===== config.mk =====
export PLATFORM = asap7
export DESIGN_NAME = scratch_pad_arbiter
export DESIGN_NICKNAME = d
export VERILOG_FILES = /design/src/rtl/scratch_pad_arbiter_pkg.sv /design/src/rtl/scratch_pad_arbiter_rr_pick.sv /design/src/rtl/scratch_pad_arbiter.sv
export SDC_FILE = /design/constraint.sdc
export NUM_CORES = 1
export LEC_CHECK = 0
export BUFFER_PORTS_ARGS = -buffer_cell BUFx2_ASAP7_75t_R
export CORE_MARGIN = 1
export CORE_UTILIZATION = 29
export CORNER = BC
export CTS_CLUSTER_DIAMETER = 40
export DETAILED_ROUTE_END_ITERATION = 10
export PLACE_DENSITY = 0.81
export SYNTH_ARGS = -nofsm -noshare
export SYNTH_HDL_FRONTEND = slang
export SYNTH_SLANG_ARGS = --single-unit

===== constraint.sdc =====
# times in ps, capacitances in fF
create_clock -name clk_i -period 270 [get_ports clk_i]
set_input_delay 13.5 -clock clk_i [delete_from_list [all_inputs] [get_ports clk_i]]
set_output_delay 13.5 -clock clk_i [all_outputs]
set_load 1 [all_outputs]

===== src/rtl/scratch_pad_arbiter_pkg.sv =====
// rtl/scratch_pad_arbiter_pkg.sv - shared types and constants for the scratch pad arbiter
package pkg_sp_arb;

    localparam int unsigned BURST_W_DEFAULT = 4;

    typedef enum logic {
        IDLE,
        ENG_BURST
    } arb_state_e;

    typedef enum logic [1:0] {
        OWN_NONE,
        OWN_CORE,
        OWN_ENG
    } sp_owner_e;

endpackage


===== src/rtl/scratch_pad_arbiter_rr_pick.sv =====
// rtl/scratch_pad_arbiter_rr_pick.sv - 2-way round-robin picker, grant one-hot {eng, core}
module sp_rr_pick (
    input  logic       req_core_i,
    input  logic       req_eng_i,
    input  logic       last_grant_eng_i,
    output logic [1:0] gnt_o
);

    // On a tie the requester that did not win last time gets the port.
    always_comb begin
        gnt_o = 2'b00;
        if (req_core_i && req_eng_i) begin
            gnt_o = last_grant_eng_i ? 2'b01 : 2'b10;
        end else if (req_core_i) begin
            gnt_o = 2'b01;
        end else if (req_eng_i) begin
            gnt_o = 2'b10;
        end
    end

endmodule


===== src/rtl/scratch_pad_arbiter.sv =====
// rtl/scratch_pad_arbiter.sv - shares one scratch pad port between the core and the MLP engine
module scratch_pad_arbiter
    import pkg_sp_arb::*;
#(
    parameter int unsigned DWidth = 32,
    parameter int unsigned BurstW = BURST_W_DEFAULT
) (
    input  logic              clk_i,
    input  logic              rst_ni,
    input  logic              core_req_i,
    input  logic [DWidth-1:0] core_addr_i,
    input  logic              core_write_i,
    input  logic [DWidth-1:0] core_wdata_i,
    output logic              core_gnt_o,
    output logic              core_ready_o,
    output logic [DWidth-1:0] core_rdata_o,
    input  logic              eng_req_i,
    input  logic [DWidth-1:0] eng_addr_i,
    input  logic              eng_write_i,
    input  logic [DWidth-1:0] eng_wdata_i,
    input  logic [BurstW-1:0] eng_burst_i,
    output logic              eng_gnt_o,
    output logic              eng_ready_o,
    output logic [DWidth-1:0] eng_rdata_o,
    output logic              sp_request_o,
    output logic [DWidth-1:0] sp_addr_o,
    output logic              sp_write_o,
    output logic [DWidth-1:0] sp_write_data_o,
    input  logic              sp_ready_i,
    input  logic [DWidth-1:0] sp_read_data_i
);

    arb_state_e        state_q, state_d;
    logic [BurstW-1:0] beats_left_q, beats_left_d;
    logic              last_eng_q, last_eng_d;
    sp_owner_e         resp_owner_q, resp_owner_d;
    logic [1:0]        rr_gnt;
    logic              core_gnt, eng_gnt;

    sp_rr_pick u_rr_pick (
        .req_core_i       (core_req_i),
        .req_eng_i        (eng_req_i),
        .last_grant_eng_i (last_eng_q),
        .gnt_o            (rr_gnt)
    );

    always_ff @(posedge clk_i) begin
        if (!rst_ni) begin
            state_q      <= IDLE;
            beats_left_q <= '0;
            last_eng_q   <= 1'b1;
            resp_owner_q <= OWN_NONE;
        end else begin
            state_q      <= state_d;
            beats_left_q <= beats_left_d;
            last_eng_q   <= last_eng_d;
            resp_owner_q <= resp_owner_d;
        end
    end

    // Grants are gated by reset so nothing reaches the scratch pad while rst_ni is low.
    always_comb begin
        core_gnt = 1'b0;
        eng_gnt  = 1'b0;
        if (rst_ni) begin
            case (state_q)
                IDLE: begin
                    core_gnt = rr_gnt[0];
                    eng_gnt  = rr_gnt[1];
                end
                ENG_BURST: eng_gnt = eng_req_i;
                default: ;
            endcase
        end
    end

    always_comb begin
        state_d      = state_q;
        beats_left_d = beats_left_q;
        case (state_q)
            IDLE: begin
                if (eng_gnt && (eng_burst_i != '0)) begin
                    state_d      = ENG_BURST;
                    beats_left_d = eng_burst_i;
                end
            end
            ENG_BURST: begin
                if (eng_req_i) begin
                    beats_left_d = beats_left_q - BurstW'(1);
                    if (beats_left_q == BurstW'(1)) begin
                        state_d = IDLE;
                    end
                end else begin
                    state_d      = IDLE;
                    beats_left_d = '0;
                end
            end
            default: state_d = IDLE;
        endcase
        last_eng_d   = core_gnt ? 1'b0 : (eng_gnt ? 1'b1 : last_eng_q);
        resp_owner_d = core_gnt ? OWN_CORE : (eng_gnt ? OWN_ENG : OWN_NONE);
    end

    always_comb begin
        core_gnt_o      = core_gnt;
        eng_gnt_o       = eng_gnt;
        sp_request_o    = core_gnt | eng_gnt;
        sp_addr_o       = '0;
        sp_write_o      = 1'b0;
        sp_write_data_o = '0;
        if (core_gnt) begin
            sp_addr_o       = core_addr_i;
            sp_write_o      = core_write_i;
            sp_write_data_o = core_wdata_i;
        end else if (eng_gnt) begin
            sp_addr_o       = eng_addr_i;
            sp_write_o      = eng_write_i;
            sp_write_data_o = eng_wdata_i;
        end
        // The response belongs to whoever owned the issuing cycle.
        core_ready_o = rst_ni & sp_ready_i & (resp_owner_q == OWN_CORE);
        eng_ready_o  = rst_ni & sp_ready_i & (resp_owner_q == OWN_ENG);
        core_rdata_o = core_ready_o ? sp_read_data_i : '0;
        eng_rdata_o  = eng_ready_o ? sp_read_data_i : '0;
    end

endmodule


After elaboration in Yosys (flattened, before gate mapping)

Index checks and enable logic that the tools add are counted.

Equality and inequality tests: 4
Reduce and logical (&&, ||, !) cells: 5
Bitwise logic cells: 6
Multiplexer cells: 27
Add/sub/neg operators: 1

Operators with widths:

| operator                                         | count |
|---|---|
| two-way mux 32 bit                               | 6 |
| two-way mux 1 bit                                | 11 |
| two-way mux 2 bit                                | 5 |
| two-way mux 4 bit                                | 2 |
| one-hot mux 4 bit (2 select lines)               | 1 |
| == test 4 x 1 -> 1 bit, second input constant    | 1 |
| one-hot mux 1 bit (2 select lines)               | 2 |
| nonzero test 4 bit                               | 1 |
| subtractor 4 x 1 -> 4 bit, second input constant | 1 |
| AND 1 bit                                        | 3 |
| == test 2 x 1 -> 1 bit, second input constant    | 1 |
| == test 2 bit, second input constant             | 1 |
| logical AND 1 bit                                | 2 |
| != test 2 bit, second input constant             | 1 |
| NOT 1 bit                                        | 2 |
| nonzero test 2 bit                               | 1 |
| OR reduction 2 bit                               | 1 |
| OR 1 bit                                         | 1 |

Bits of input ports: 171
Register bits: 8
Output and inout port bits: 134
Word-level logic and storage cells: 48

Depth between registers and ports, before layout

Gate-level depths: netlist of run 1.

Depth in word-level cells: 8
Mapped depth: 5
Mapped depth without buffers: 4

Hierarchy

Synthesis of run 1 repeated with hierarchy kept, for this count alone.

Cell total of the unflattened synthesis: 283
Area, all modules: 30.764 µm²

Modules (own cells, without submodules):

| module              | area an instance (µm²) | instances | seq. area each (µm²) | cells an instance |
|---|---|---|---|---|
| scratch_pad_arbiter | 30.487                 | 1         | 2.333                | 280 |
| sp_rr_pick          | 0.277                  | 1         | 0.000                | 3 |

Worst setup path after synthesis of run 1

No wires, ideal clock.

Kind: reg2out
From: register state_q
To: output sp_addr_o[14]
Data required time: 256.5 ps
Buffers on the path: 2
Path slack: 113.0 ps
Stages on the path, launching flop included: 6
Arrival: 143.5 ps
Path through: DFFHQNx1 > NAND2x1 > AOI211x1 > BUFx6f > BUFx4f > AO22x1

Word-level cells in the longest chain between the ends: 5
Elaborated cells on any way between the ends: 7
Classes of those cells: 6 x mux; 1 x bitwise

RTL lines:

| item                               | line                       | RTL |
|---|---|---|
| start, declared                    | scratch_pad_arbiter.sv:33  | `arb_state_e state_q, state_d;` |
| start signal, assigned             | scratch_pad_arbiter.sv:54  | `state_q <= state_d;` |
| NOT 1 bit                          | n/a                        |  |
| one-hot mux 1 bit (2 select lines) | scratch_pad_arbiter.sv:66  | `case (state_q)` |
| two-way mux 1 bit                  | scratch_pad_arbiter.sv:65  | `if (rst_ni) begin` |
| two-way mux 32 bit                 | scratch_pad_arbiter.sv:115 | `end else if (eng_gnt) begin` |
| two-way mux 32 bit *               | scratch_pad_arbiter.sv:111 | `if (core_gnt) begin` |
| end, declared                      | scratch_pad_arbiter.sv:26  | `output logic [DWidth-1:0] sp_addr_o,` |

Every way passes the cells marked *; elsewhere a longest branch is shown, timed or not.

Worst setup path after layout of run 1

From: register state_q
To: output sp_addr_o[24]

Same word-level chain as after synthesis.

==> results of run 1 <==
cells in the mapped netlist, drive strengths merged:
cell    instances
AO22           67
AND2           66
BUF            20
INV            10
DFFHQN          8
OA211           5
OR3             5
AND3            4
AO21            3
AOI211          3
AND4            2
NOR2            2
OA21            2
XNOR2           2
AO32            1
NAND2           1
OR2             1
OR4             1
cell families after synthesis:
family / share of synthesized area (%)
AOI/OAI and AO/OA: 46.6
buffers and inverters: 9.47
and+or+nand+nor: 32.1
DFF: 10.4
xor gates and xnor gates: 1.43
metal layers:
layer | track usage [%] | routed length [µm] | vias to the layer above
M1 | - | - | 1334
M2 | 20.7 | 334 | 1543
M3 | 19.9 | 439 | 385
M4 | 10.7 | 278 | 144
M5 | 7.11 | 139 | 2
M6 | 0 | 0 | 0
M7 | 0 | 0 | -
where the power goes:
part / total, mW / internal [mW] / switching, mW / leakage (nW)
clock network: 0.0299 / 0.0149 / 0.0150 / 0.130
registers: 0.0552 / 0.0504 / 0.00486 / 1.27
logic: 0.172 / 0.108 / 0.0634 / 27.0
total: 0.257 / 0.174 / 0.0833 / 28.4
through the flow:
step | setup WS (ps) | util, %
2_1_floorplan | 113 | -
3_3_place_gp | 74.4 | 59.8
3_5_place_dp | 70.6 | 59.8
4_1_cts | 39.8 | 60.1
5_1_grt | 26.1 | 60.1
6_report | 32.0 | 60.1
registers in the layout, summed over array words and instances (netlist names):
name	count
beats_left_q	4
resp_owner_q	2
last_eng_q	1
state_q	1
worst max path at each step:
stage	cells past startpoint	slack, ps	from	to
after floorplan	5	113	state_q$_SDFF_PN0_	sp_addr_o[14]
after global placement	4	74	state_q$_SDFF_PN0_	sp_addr_o[1]
after detailed placement	4	71	state_q$_SDFF_PN0_	sp_addr_o[1]
after CTS	4	40	state_q$_SDFF_PN0_	sp_addr_o[1]
after global routing	4	26	state_q$_SDFF_PN0_	sp_request_o
final	4	32	state_q$_SDFF_PN0_	sp_addr_o[24]
area by class of cell:
type                            instances  share of cell area [%]
Multi-Input combinational cell        165                    39.7
Tap cell                               64                    4.11
Sequential cell                         8                    5.14
Inverter                               10                   0.964
Timing Repair Buffer                  308                    49.6
Clock buffer                            3                   0.482
==> summary.txt, run 1 <==
Min path
  • Worst min-delay path class: input port to register
  • Hold_sp: eng_req_i
  • Hold EP: resp_owner_q[0]$_SDFF_PN0_
  • Hold Crit Depth: 2

Cells and area
  • Most common cell after layout, fill and taps aside: BUFx2
  • Final cell count without fillers: 558
  • FF+latch area: 2.33 µm²
  • Ratio of cells with drive above 1 in the final layout: 78.3%
  • Commonest cells after routing, fill and taps aside: 307 x BUFx2, 67 x AO22x1, 66 x AND2x2
  • P&R area growth vs syn: 102%
  • # nets final: 667
  • Ant diodes: 0
  • FILL cells: 442
  • Area occupied by multi-input gates: 18.0 µm²
  • Final instance area: 45.4 µm²

Worst setup path
  • Setup CP Type: register to primary output
  • Worst EP arrival: 224 ps
  • CP delay by family, top: compound AO/OA/AOI/OAI gates
  • R2r worst-path depth: 4
  • Worst r2r dst: beats_left_q[2]$_SDFFE_PN0P_
  • Critical Path Start Type: register
  • Crit-path cells: NAND2x1 -> OA21x2 -> AO22x1 -> BUFx2
  • Slowest cell on crit path: OA21x2
  • Crit Path Max Fanout: 67
  • R2R Setup Slk: 122 ps
  • Buf/Inv on CP: 1
  • Required time of the worst setup path: 257 ps
  • CP Capture Type: primary output
  • R2R Path Start: state_q$_SDFF_PN0_
  • Max incr delay on CP: 60 ps

Power and ir drop
  • PD cells: 5660 nW/µm²
  • Leak: 28.4 nW
  • Pwr Total: 0.257 mW
  • Maximum VDD drop: 1.35 mV

Synth
  • Register bit total from synthesis: 8
  • Area leader, netlist: AO22x1
  • Post-synthesis cell type count: 21
  • Synth Area per Inst: 0.111 µm²
  • Top area cells in the synthesized netlist: AO22x1 39%, AND2x2 26%, DFFHQNx1 10%, BUFx2 4.5%, OA211x2 2.6%
  • Post-synth top area share: 39.1%
  • Synth warn: 1
  • Syn Nets: 374
  • Synthesized cell area: 22.5 µm²
  • Cells after Synth: 203
  • Seq/Total Area, Yosys: 10.4%

Drt
  • Antenna viol nets, final: 0
  • Post-DR vias/cell: 6.11
  • Via count: 3408
  • Mean routed wirelength per cell: 2.14 µm
  • Final WL: 1.19 mm
  • First-pass iteration count of the detailed router: 3
  • Remaining DRCs: 0
  • Iter 0 DRT Violations: 71

STA
  • Fin crit period: 238 ps
  • Tcrit/Tclk final: 88.1%
  • Hold Violations, Final: 0
  • Slew Limit Fails: 0
  • Clock Skew: 1.13 ps
  • Hold Slack: 5.26 ps
  • Fmax: 4200 MHz
  • Endpoints failing setup: 0
  • Max-slew headroom: 58.1%
  • Setup TNS: 0 ps
  • RSZ-0062 raised after global routing: false
  • Slew @ Worst Pin: 134 ps

Floorplan
  • Die width: 10.8 µm
  • Die Y: 10.8 µm
  • Die ar.: 117 µm²
  • Row count: 32
  • # IOs: 305
  • Core outline area: 75.6 µm²
  • Starting density of the core: 29.7%

Clocking
  • CTS Buf Count: 3
  • Setup Fix Bufs, Post-CTS: 0
  • H-tree levels: 1
  • CTS Sinks: 8
  • Clock transition at path regs: 11 ps
  • CTS tree: done
  • Post-CTS Hold Fix Bufs: 0
  • Post-CTS Resized: 0
  • Clk root buf: BUFx2
  • Worst-skew pair later-pin latency: 28 ps
  • Clock Path Buffers: 2

Placement
  • Dpl hpwl: 1.08 mm
  • Final GP Congestion: 0.648
  • Placement Cell Area: 45.2 µm²
  • Placed cells: 555
  • Buffers on Ports: 304

Outcome
  • Outcome: finished clean

Global route
  • Total grt overflow: 0
  • Total track usage: 11.7%
  • Largest net degree at the start of global routing: 68
  • Vias in the first global route: 3346
  • First-pass GRT wire length: 1.70 mm

Flow run
  • Max-Cap Viols: 0
Power figures use the tool's default switching activity.
==> run 2, diff against run 1 <==
--- a/config.mk
+++ b/config.mk
@@ -6,12 +6,13 @@
 export NUM_CORES = 1
 export LEC_CHECK = 0
 export BUFFER_PORTS_ARGS = -buffer_cell BUFx2_ASAP7_75t_R
+export CORE_ASPECT_RATIO = 0.9
 export CORE_MARGIN = 1
 export CORE_UTILIZATION = 29
 export CORNER = BC
 export CTS_CLUSTER_DIAMETER = 40
 export DETAILED_ROUTE_END_ITERATION = 10
-export PLACE_DENSITY = 0.81
+export PLACE_DENSITY = 0.91
 export SYNTH_ARGS = -nofsm -noshare
 export SYNTH_HDL_FRONTEND = slang
 export SYNTH_SLANG_ARGS = --single-unit
==> run 2 against run 1 <==
Critical path depth is 1 higher. Clock-buffer cell count stayed put. Routed wire length is 5.0% higher. Via count is 2.5% higher. Global-route usage is 0.41 points higher. Sequential share of layout area hardly changed. Non-clock buffer count is 1 higher. Worst hold slack better by 0.38 ps. Setup slack worse by 4.5 ps. Fmax is 1.9% lower. Largest cell class unchanged. Largest power group unchanged.
==> summary.txt, run 2 (synthesized netlist as in run 1, its figures left out) <==
Placement
  • Dpl hpwl: 1.14 mm
  • Buffers on Ports: 304
  • Final GP Congestion: 0.695

Floorplan
  • Starting density of the core: 30.1%
  • # IOs: 305
  • Die ar.: 117 µm²
  • Row count: 30
  • Die Y: 10.4 µm
  • Core outline area: 74.8 µm²
  • Die width: 11.3 µm

Global route
  • First-pass GRT wire length: 1.79 mm
  • Total grt overflow: 0
  • Total track usage: 12.1%
  • Largest net degree at the start of global routing: 42
  • Vias in the first global route: 3454

Drt
  • Post-DR vias/cell: 6.30
  • Via count: 3494
  • First-pass iteration count of the detailed router: 2
  • Mean routed wirelength per cell: 2.26 µm
  • Remaining DRCs: 0
  • Final WL: 1.25 mm
  • Antenna viol nets, final: 0
  • Iter 0 DRT Violations: 50
  • M3 Wirelength: 516 µm
  • DR WL M4: 262 µm
  • Wl on M2: 337 µm

Cells and area
  • Largest Register: beats_left_q
  • # nets final: 668
  • Max FFs per register: 4
  • Most common cell after layout, fill and taps aside: BUFx2
  • P&R area growth vs syn: 102%
  • Ratio of cells with drive above 1 in the final layout: 78.4%
  • Regs by FF count: beats_left_q: 4 flops, resp_owner_q: 2 flops
  • Ant diodes: 0
  • Commonest cells after routing, fill and taps aside: 307 x BUFx2, 67 x AO22x1, 66 x AND2x2

Power and ir drop
  • PD cells: 5700 nW/µm²
  • Leak: 28.6 nW
  • Psw: 0.0850 mW
  • Sw Ratio: 32.8%
  • Gate power share: 66.9%
  • Maximum VDD drop: 1.60 mV
  • Int Power: 0.174 mW
  • Sequential share of power: 21.4%
  • Clock share of power: 11.7%

STA
  • Endpoints failing setup: 0
  • Hold Violations, Final: 0
  • Tcrit/Tclk final: 89.8%
  • Slew Limit Fails: 0
  • Setup TNS: 0 ps
  • Slew @ Worst Pin: 78.8 ps
  • Max-slew headroom: 75.4%
  • Clock Skew: 1.22 ps
  • Hold Slack: 5.65 ps
  • Fin crit period: 243 ps
  • RSZ-0062 raised after global routing: false
  • Fmax: 4120 MHz

Clocking
  • CTS tree: done
  • CTS Buf Count: 3
  • Clk root buf: BUFx2
  • Post-CTS Resized: 0
  • CTS Sinks: 8
  • Clock transition at path regs: 11 ps
  • Setup Fix Bufs, Post-CTS: 0
  • Clock Path Buffers: 2
  • Worst-skew pair later-pin latency: 28 ps
  • H-tree levels: 1
  • Post-CTS Hold Fix Bufs: 0

Min path
  • Worst min-delay path class: input port to register

Worst setup path
  • Critical Path Start Type: register
  • Worst EP arrival: 229 ps
  • Setup CP Type: register to primary output
  • Required time of the worst setup path: 257 ps
  • Crit Path Max Fanout: 41
  • CP Capture Type: primary output

Flow run
  • Max-Cap Viols: 0

Outcome
  • Outcome: finished clean
==> run 2: cell count changes in the layout (fill, tap and decap cells not counted) <==
cell    before  now
BUFx6f       0    1
==> run 2: power by group through the flow <==
stage	logic [mW]	registers, mW	clock network, mW
6_report	0.173	0.0553	0.0303
3_5_place_dp	0.173	0.0565	0
3_3_place_gp	0.171	0.0564	0
2_1_floorplan	0.0765	0.0559	0
4_1_cts	0.174	0.0553	0.0301
5_1_grt	0.181	0.0556	0.0324
==> run 2: cell type report <==
type | instances | area, µm²
clock buffers | 3 | 0.219
fillers | 407 | 29.4
inverters | 10 | 0.437
multi-input cells | 165 | 18.0
flip-flops and latches | 8 | 2.33
well taps | 60 | 1.75
repair buffers | 309 | 22.7
==> run 2: worst paths after layout <==
| check | from | end | slack [ps] | cells after the start |
|---|---|---|---|---|
| max | state_q$_SDFF_PN0_ | sp_addr_o[12] | 27 | 5 |
| min reg2reg | last_eng_q$_SDFFE_PN1P_ | resp_owner_q[0]$_SDFF_PN0_ | 52 | 1 |
| max reg2reg | state_q$_SDFF_PN0_ | beats_left_q[2]$_SDFFE_PN0P_ | 123 | 4 |
| min | eng_req_i | resp_owner_q[0]$_SDFF_PN0_ | 6 | 2 |
==> run 2: worst max-delay path, stage by stage, from the launching register on <==
cell and delay (ps):
DFFHQNx1 47, NAND2x1 25, AOI211x1 30, BUFx3 39
AO22x1 29, BUFx2 15
==> run 2: per-stage QoR <==
| step | utilization, % | instances | area [µm²] | power [mW] | worst slack, ps |
|---|---|---|---|---|---|
| after global routing | 60.7 | 555 | 45.4 | 0.269 | 18.8 |
| after floorplan | - | 203 | 22.5 | 0.132 | 113 |
| after global placement | 60.4 | 552 | 45.2 | 0.228 | 73.3 |
| after CTS | 60.7 | 555 | 45.4 | 0.259 | 32.9 |
| final | 60.7 | 555 | 45.4 | 0.259 | 27.5 |
| after detailed placement | 60.4 | 552 | 45.2 | 0.230 | 64.6 |
==> run 2: per-layer routing <==
metal	GRT usage, %	part of all wire [%]
M3	21.7	41
M4	10.4	21
M7	0	0
M5	8.15	11
M2	19.9	27
M6	0	0
==> run 3, diff against run 2 <==
--- a/config.mk
+++ b/config.mk
@@ -7,7 +7,7 @@
 export LEC_CHECK = 0
 export BUFFER_PORTS_ARGS = -buffer_cell BUFx2_ASAP7_75t_R
 export CORE_ASPECT_RATIO = 0.9
-export CORE_MARGIN = 1
+export CORE_MARGIN = 1.2
 export CORE_UTILIZATION = 29
 export CORNER = BC
 export CTS_CLUSTER_DIAMETER = 40
==> run 3 against run 2 <==
Setup slack improved by 8.3 ps. Die area rose by 7.5%. Utilization did not move. Combinational power barely moved. Sequential share of layout area did not move. Sequential power barely moved. Via count rose by 0.57%. Non-clock buffer count did not move. Critical path type unchanged. Critical path depth did not move.
==> summary.txt, run 3 (synthesized netlist as in run 1, its figures left out) <==
Outcome
  • Outcome: finished clean

STA
  • Fin crit period: 234 ps
  • Max-slew headroom: 63.9%
  • Final Worst Setup Slack: 35.8 ps
  • Setup TNS: 0 ps
  • Clock Skew: 1.46 ps
  • Slew @ Worst Pin: 116 ps
  • Slew Limit Fails: 0
  • Tcrit/Tclk final: 86.7%
  • Hold Violations, Final: 0
  • Fmax: 4270 MHz
  • Hold Slack: 4.18 ps
  • RSZ-0062 raised after global routing: false
  • Endpoints failing setup: 0

Drt
  • Post-DR vias/cell: 6.33
  • Via count: 3514
  • Remaining DRCs: 0
  • Iter 0 DRT Violations: 66
  • Mean routed wirelength per cell: 2.33 µm
  • Antenna viol nets, final: 0
  • First-pass iteration count of the detailed router: 3
  • Final WL: 1.30 mm

Floorplan
  • Core outline area: 74.8 µm²
  • # IOs: 305
  • Die ar.: 126 µm²
  • Die width: 11.7 µm
  • Row count: 30
  • Die Y: 10.8 µm
  • Starting density of the core: 30.1%

Flow run
  • Max-Cap Viols: 0

Worst setup path
  • Setup CP Type: register to primary output
  • CP Depth: 5
  • CP Capture Type: primary output
  • Max incr delay on CP: 48 ps
  • Critical Path Start Type: register
  • R2r worst-path depth: 4
  • Worst EP arrival: 221 ps
  • R2R Setup Slk: 122 ps
  • Crit-path cells: NAND2x1 -> AOI211x1 -> BUFx3 -> AO22x1 -> BUFx2
  • Required time of the worst setup path: 257 ps
  • Buf/Inv on CP: 2
  • Slowest cell on crit path: DFFHQNx1
  • CP delay by family, top: buffers and inverters
  • Crit Path Max Fanout: 68

Cells and area
  • Area occupied by multi-input gates: 18.0 µm²
  • FF+latch area: 2.33 µm²
  • P&R area growth vs syn: 102%
  • FILL cells: 387
  • # nets final: 668
  • Finished Core Util: 60.7%
  • Most common cell after layout, fill and taps aside: BUFx2
  • Ant diodes: 0
  • Max FFs per register: 4
  • Commonest cells after routing, fill and taps aside: 307 x BUFx2, 67 x AO22x1, 66 x AND2x2
  • Ratio of cells with drive above 1 in the final layout: 78.4%
  • Regs by FF count: beats_left_q: 4 flops, resp_owner_q: 2 flops
  • Largest Register: beats_left_q

Clocking
  • Post-CTS Hold Fix Bufs: 0
  • Clock transition at path regs: 12 ps
  • Setup Fix Bufs, Post-CTS: 0
  • Clk root buf: BUFx2
  • Post-CTS Resized: 0
  • CTS Buf Count: 3
  • CTS tree: done
  • Clock Path Buffers: 2
  • H-tree levels: 1
  • Worst-skew pair later-pin latency: 28 ps
  • CTS Sinks: 8

Global route
  • First-pass GRT wire length: 1.84 mm
  • Total track usage: 11.7%
  • Layer with the highest usage: M3
  • Grt M2 use: 20.0%
  • Vias in the first global route: 3452
  • Largest net degree at the start of global routing: 69
  • Total grt overflow: 0
  • Global routing M3 resource utilization: 20.7%
  • GR Layer Usage M4: 10.6%

Power and ir drop
  • Maximum VDD drop: 1.77 mV
  • Leak: 28.6 nW
  • PD cells: 5730 nW/µm²

Placement
  • Final GP Congestion: 0.647
  • Pre-CTS setup slack: 78.3 ps
  • Buffers on Ports: 304
  • Dpl hpwl: 1.18 mm

Min path
  • Worst min-delay path class: input port to register
  • Hold Crit Depth: 2
==> run 3: cell counts in the layout (fill, tap and decap cells not counted) <==
No cell type changed its count.
==> run 3: cell type report <==
| type | count | share of cell area [%] |
|---|---|---|
| inverters | 10 | 0.963 |
| clock buffers | 3 | 0.482 |
| repair buffers | 309 | 49.9 |
| well taps | 60 | 3.85 |
| flip-flops and latches | 8 | 5.14 |
| multi-input cells | 165 | 39.7 |
==> run 3: metrics by stage <==
step,instance area [µm²],total power [mW],std cells
3_3_place_gp,45.2,0.228,552
3_5_place_dp,45.2,0.231,552
5_1_grt,45.4,0.270,555
6_report,45.4,0.260,555
4_1_cts,45.4,0.260,555
2_1_floorplan,22.5,0.132,203
==> run 3: worst reg2reg max path, stage by stage, from the launching register on <==
cell and delay (ps):
DFFHQNx1 48, NAND2x1 25, AOI211x1 11, BUFx3 36, NOR2x1 18
==> run 3: path summary, 6_finish.rpt <==
kind | end | from
worst min register to register | resp_owner_q[0]$_SDFF_PN0_ | last_eng_q$_SDFFE_PN1P_
worst min-delay path | resp_owner_q[0]$_SDFF_PN0_ | eng_req_i
worst max-delay path | sp_addr_o[5] | state_q$_SDFF_PN0_
worst max register to register | last_eng_q$_SDFFE_PN1P_ | state_q$_SDFF_PN0_
==> run 3: metal layers <==
metal  wire length (µm)  vias to the layer above
M6                    0                        0
M7                    0                        -
M5                  142                        0
M1                    -                     1336
M4                  277                      156
M3                  516                      409
M2                  359                     1613
==> run 3: power breakdown <==
part,internal [mW],switching [mW],total (mW)
clock network,0.0149,0.0156,0.0305
logic,0.109,0.0650,0.174
registers,0.0504,0.00516,0.0555
total,0.174,0.0858,0.260
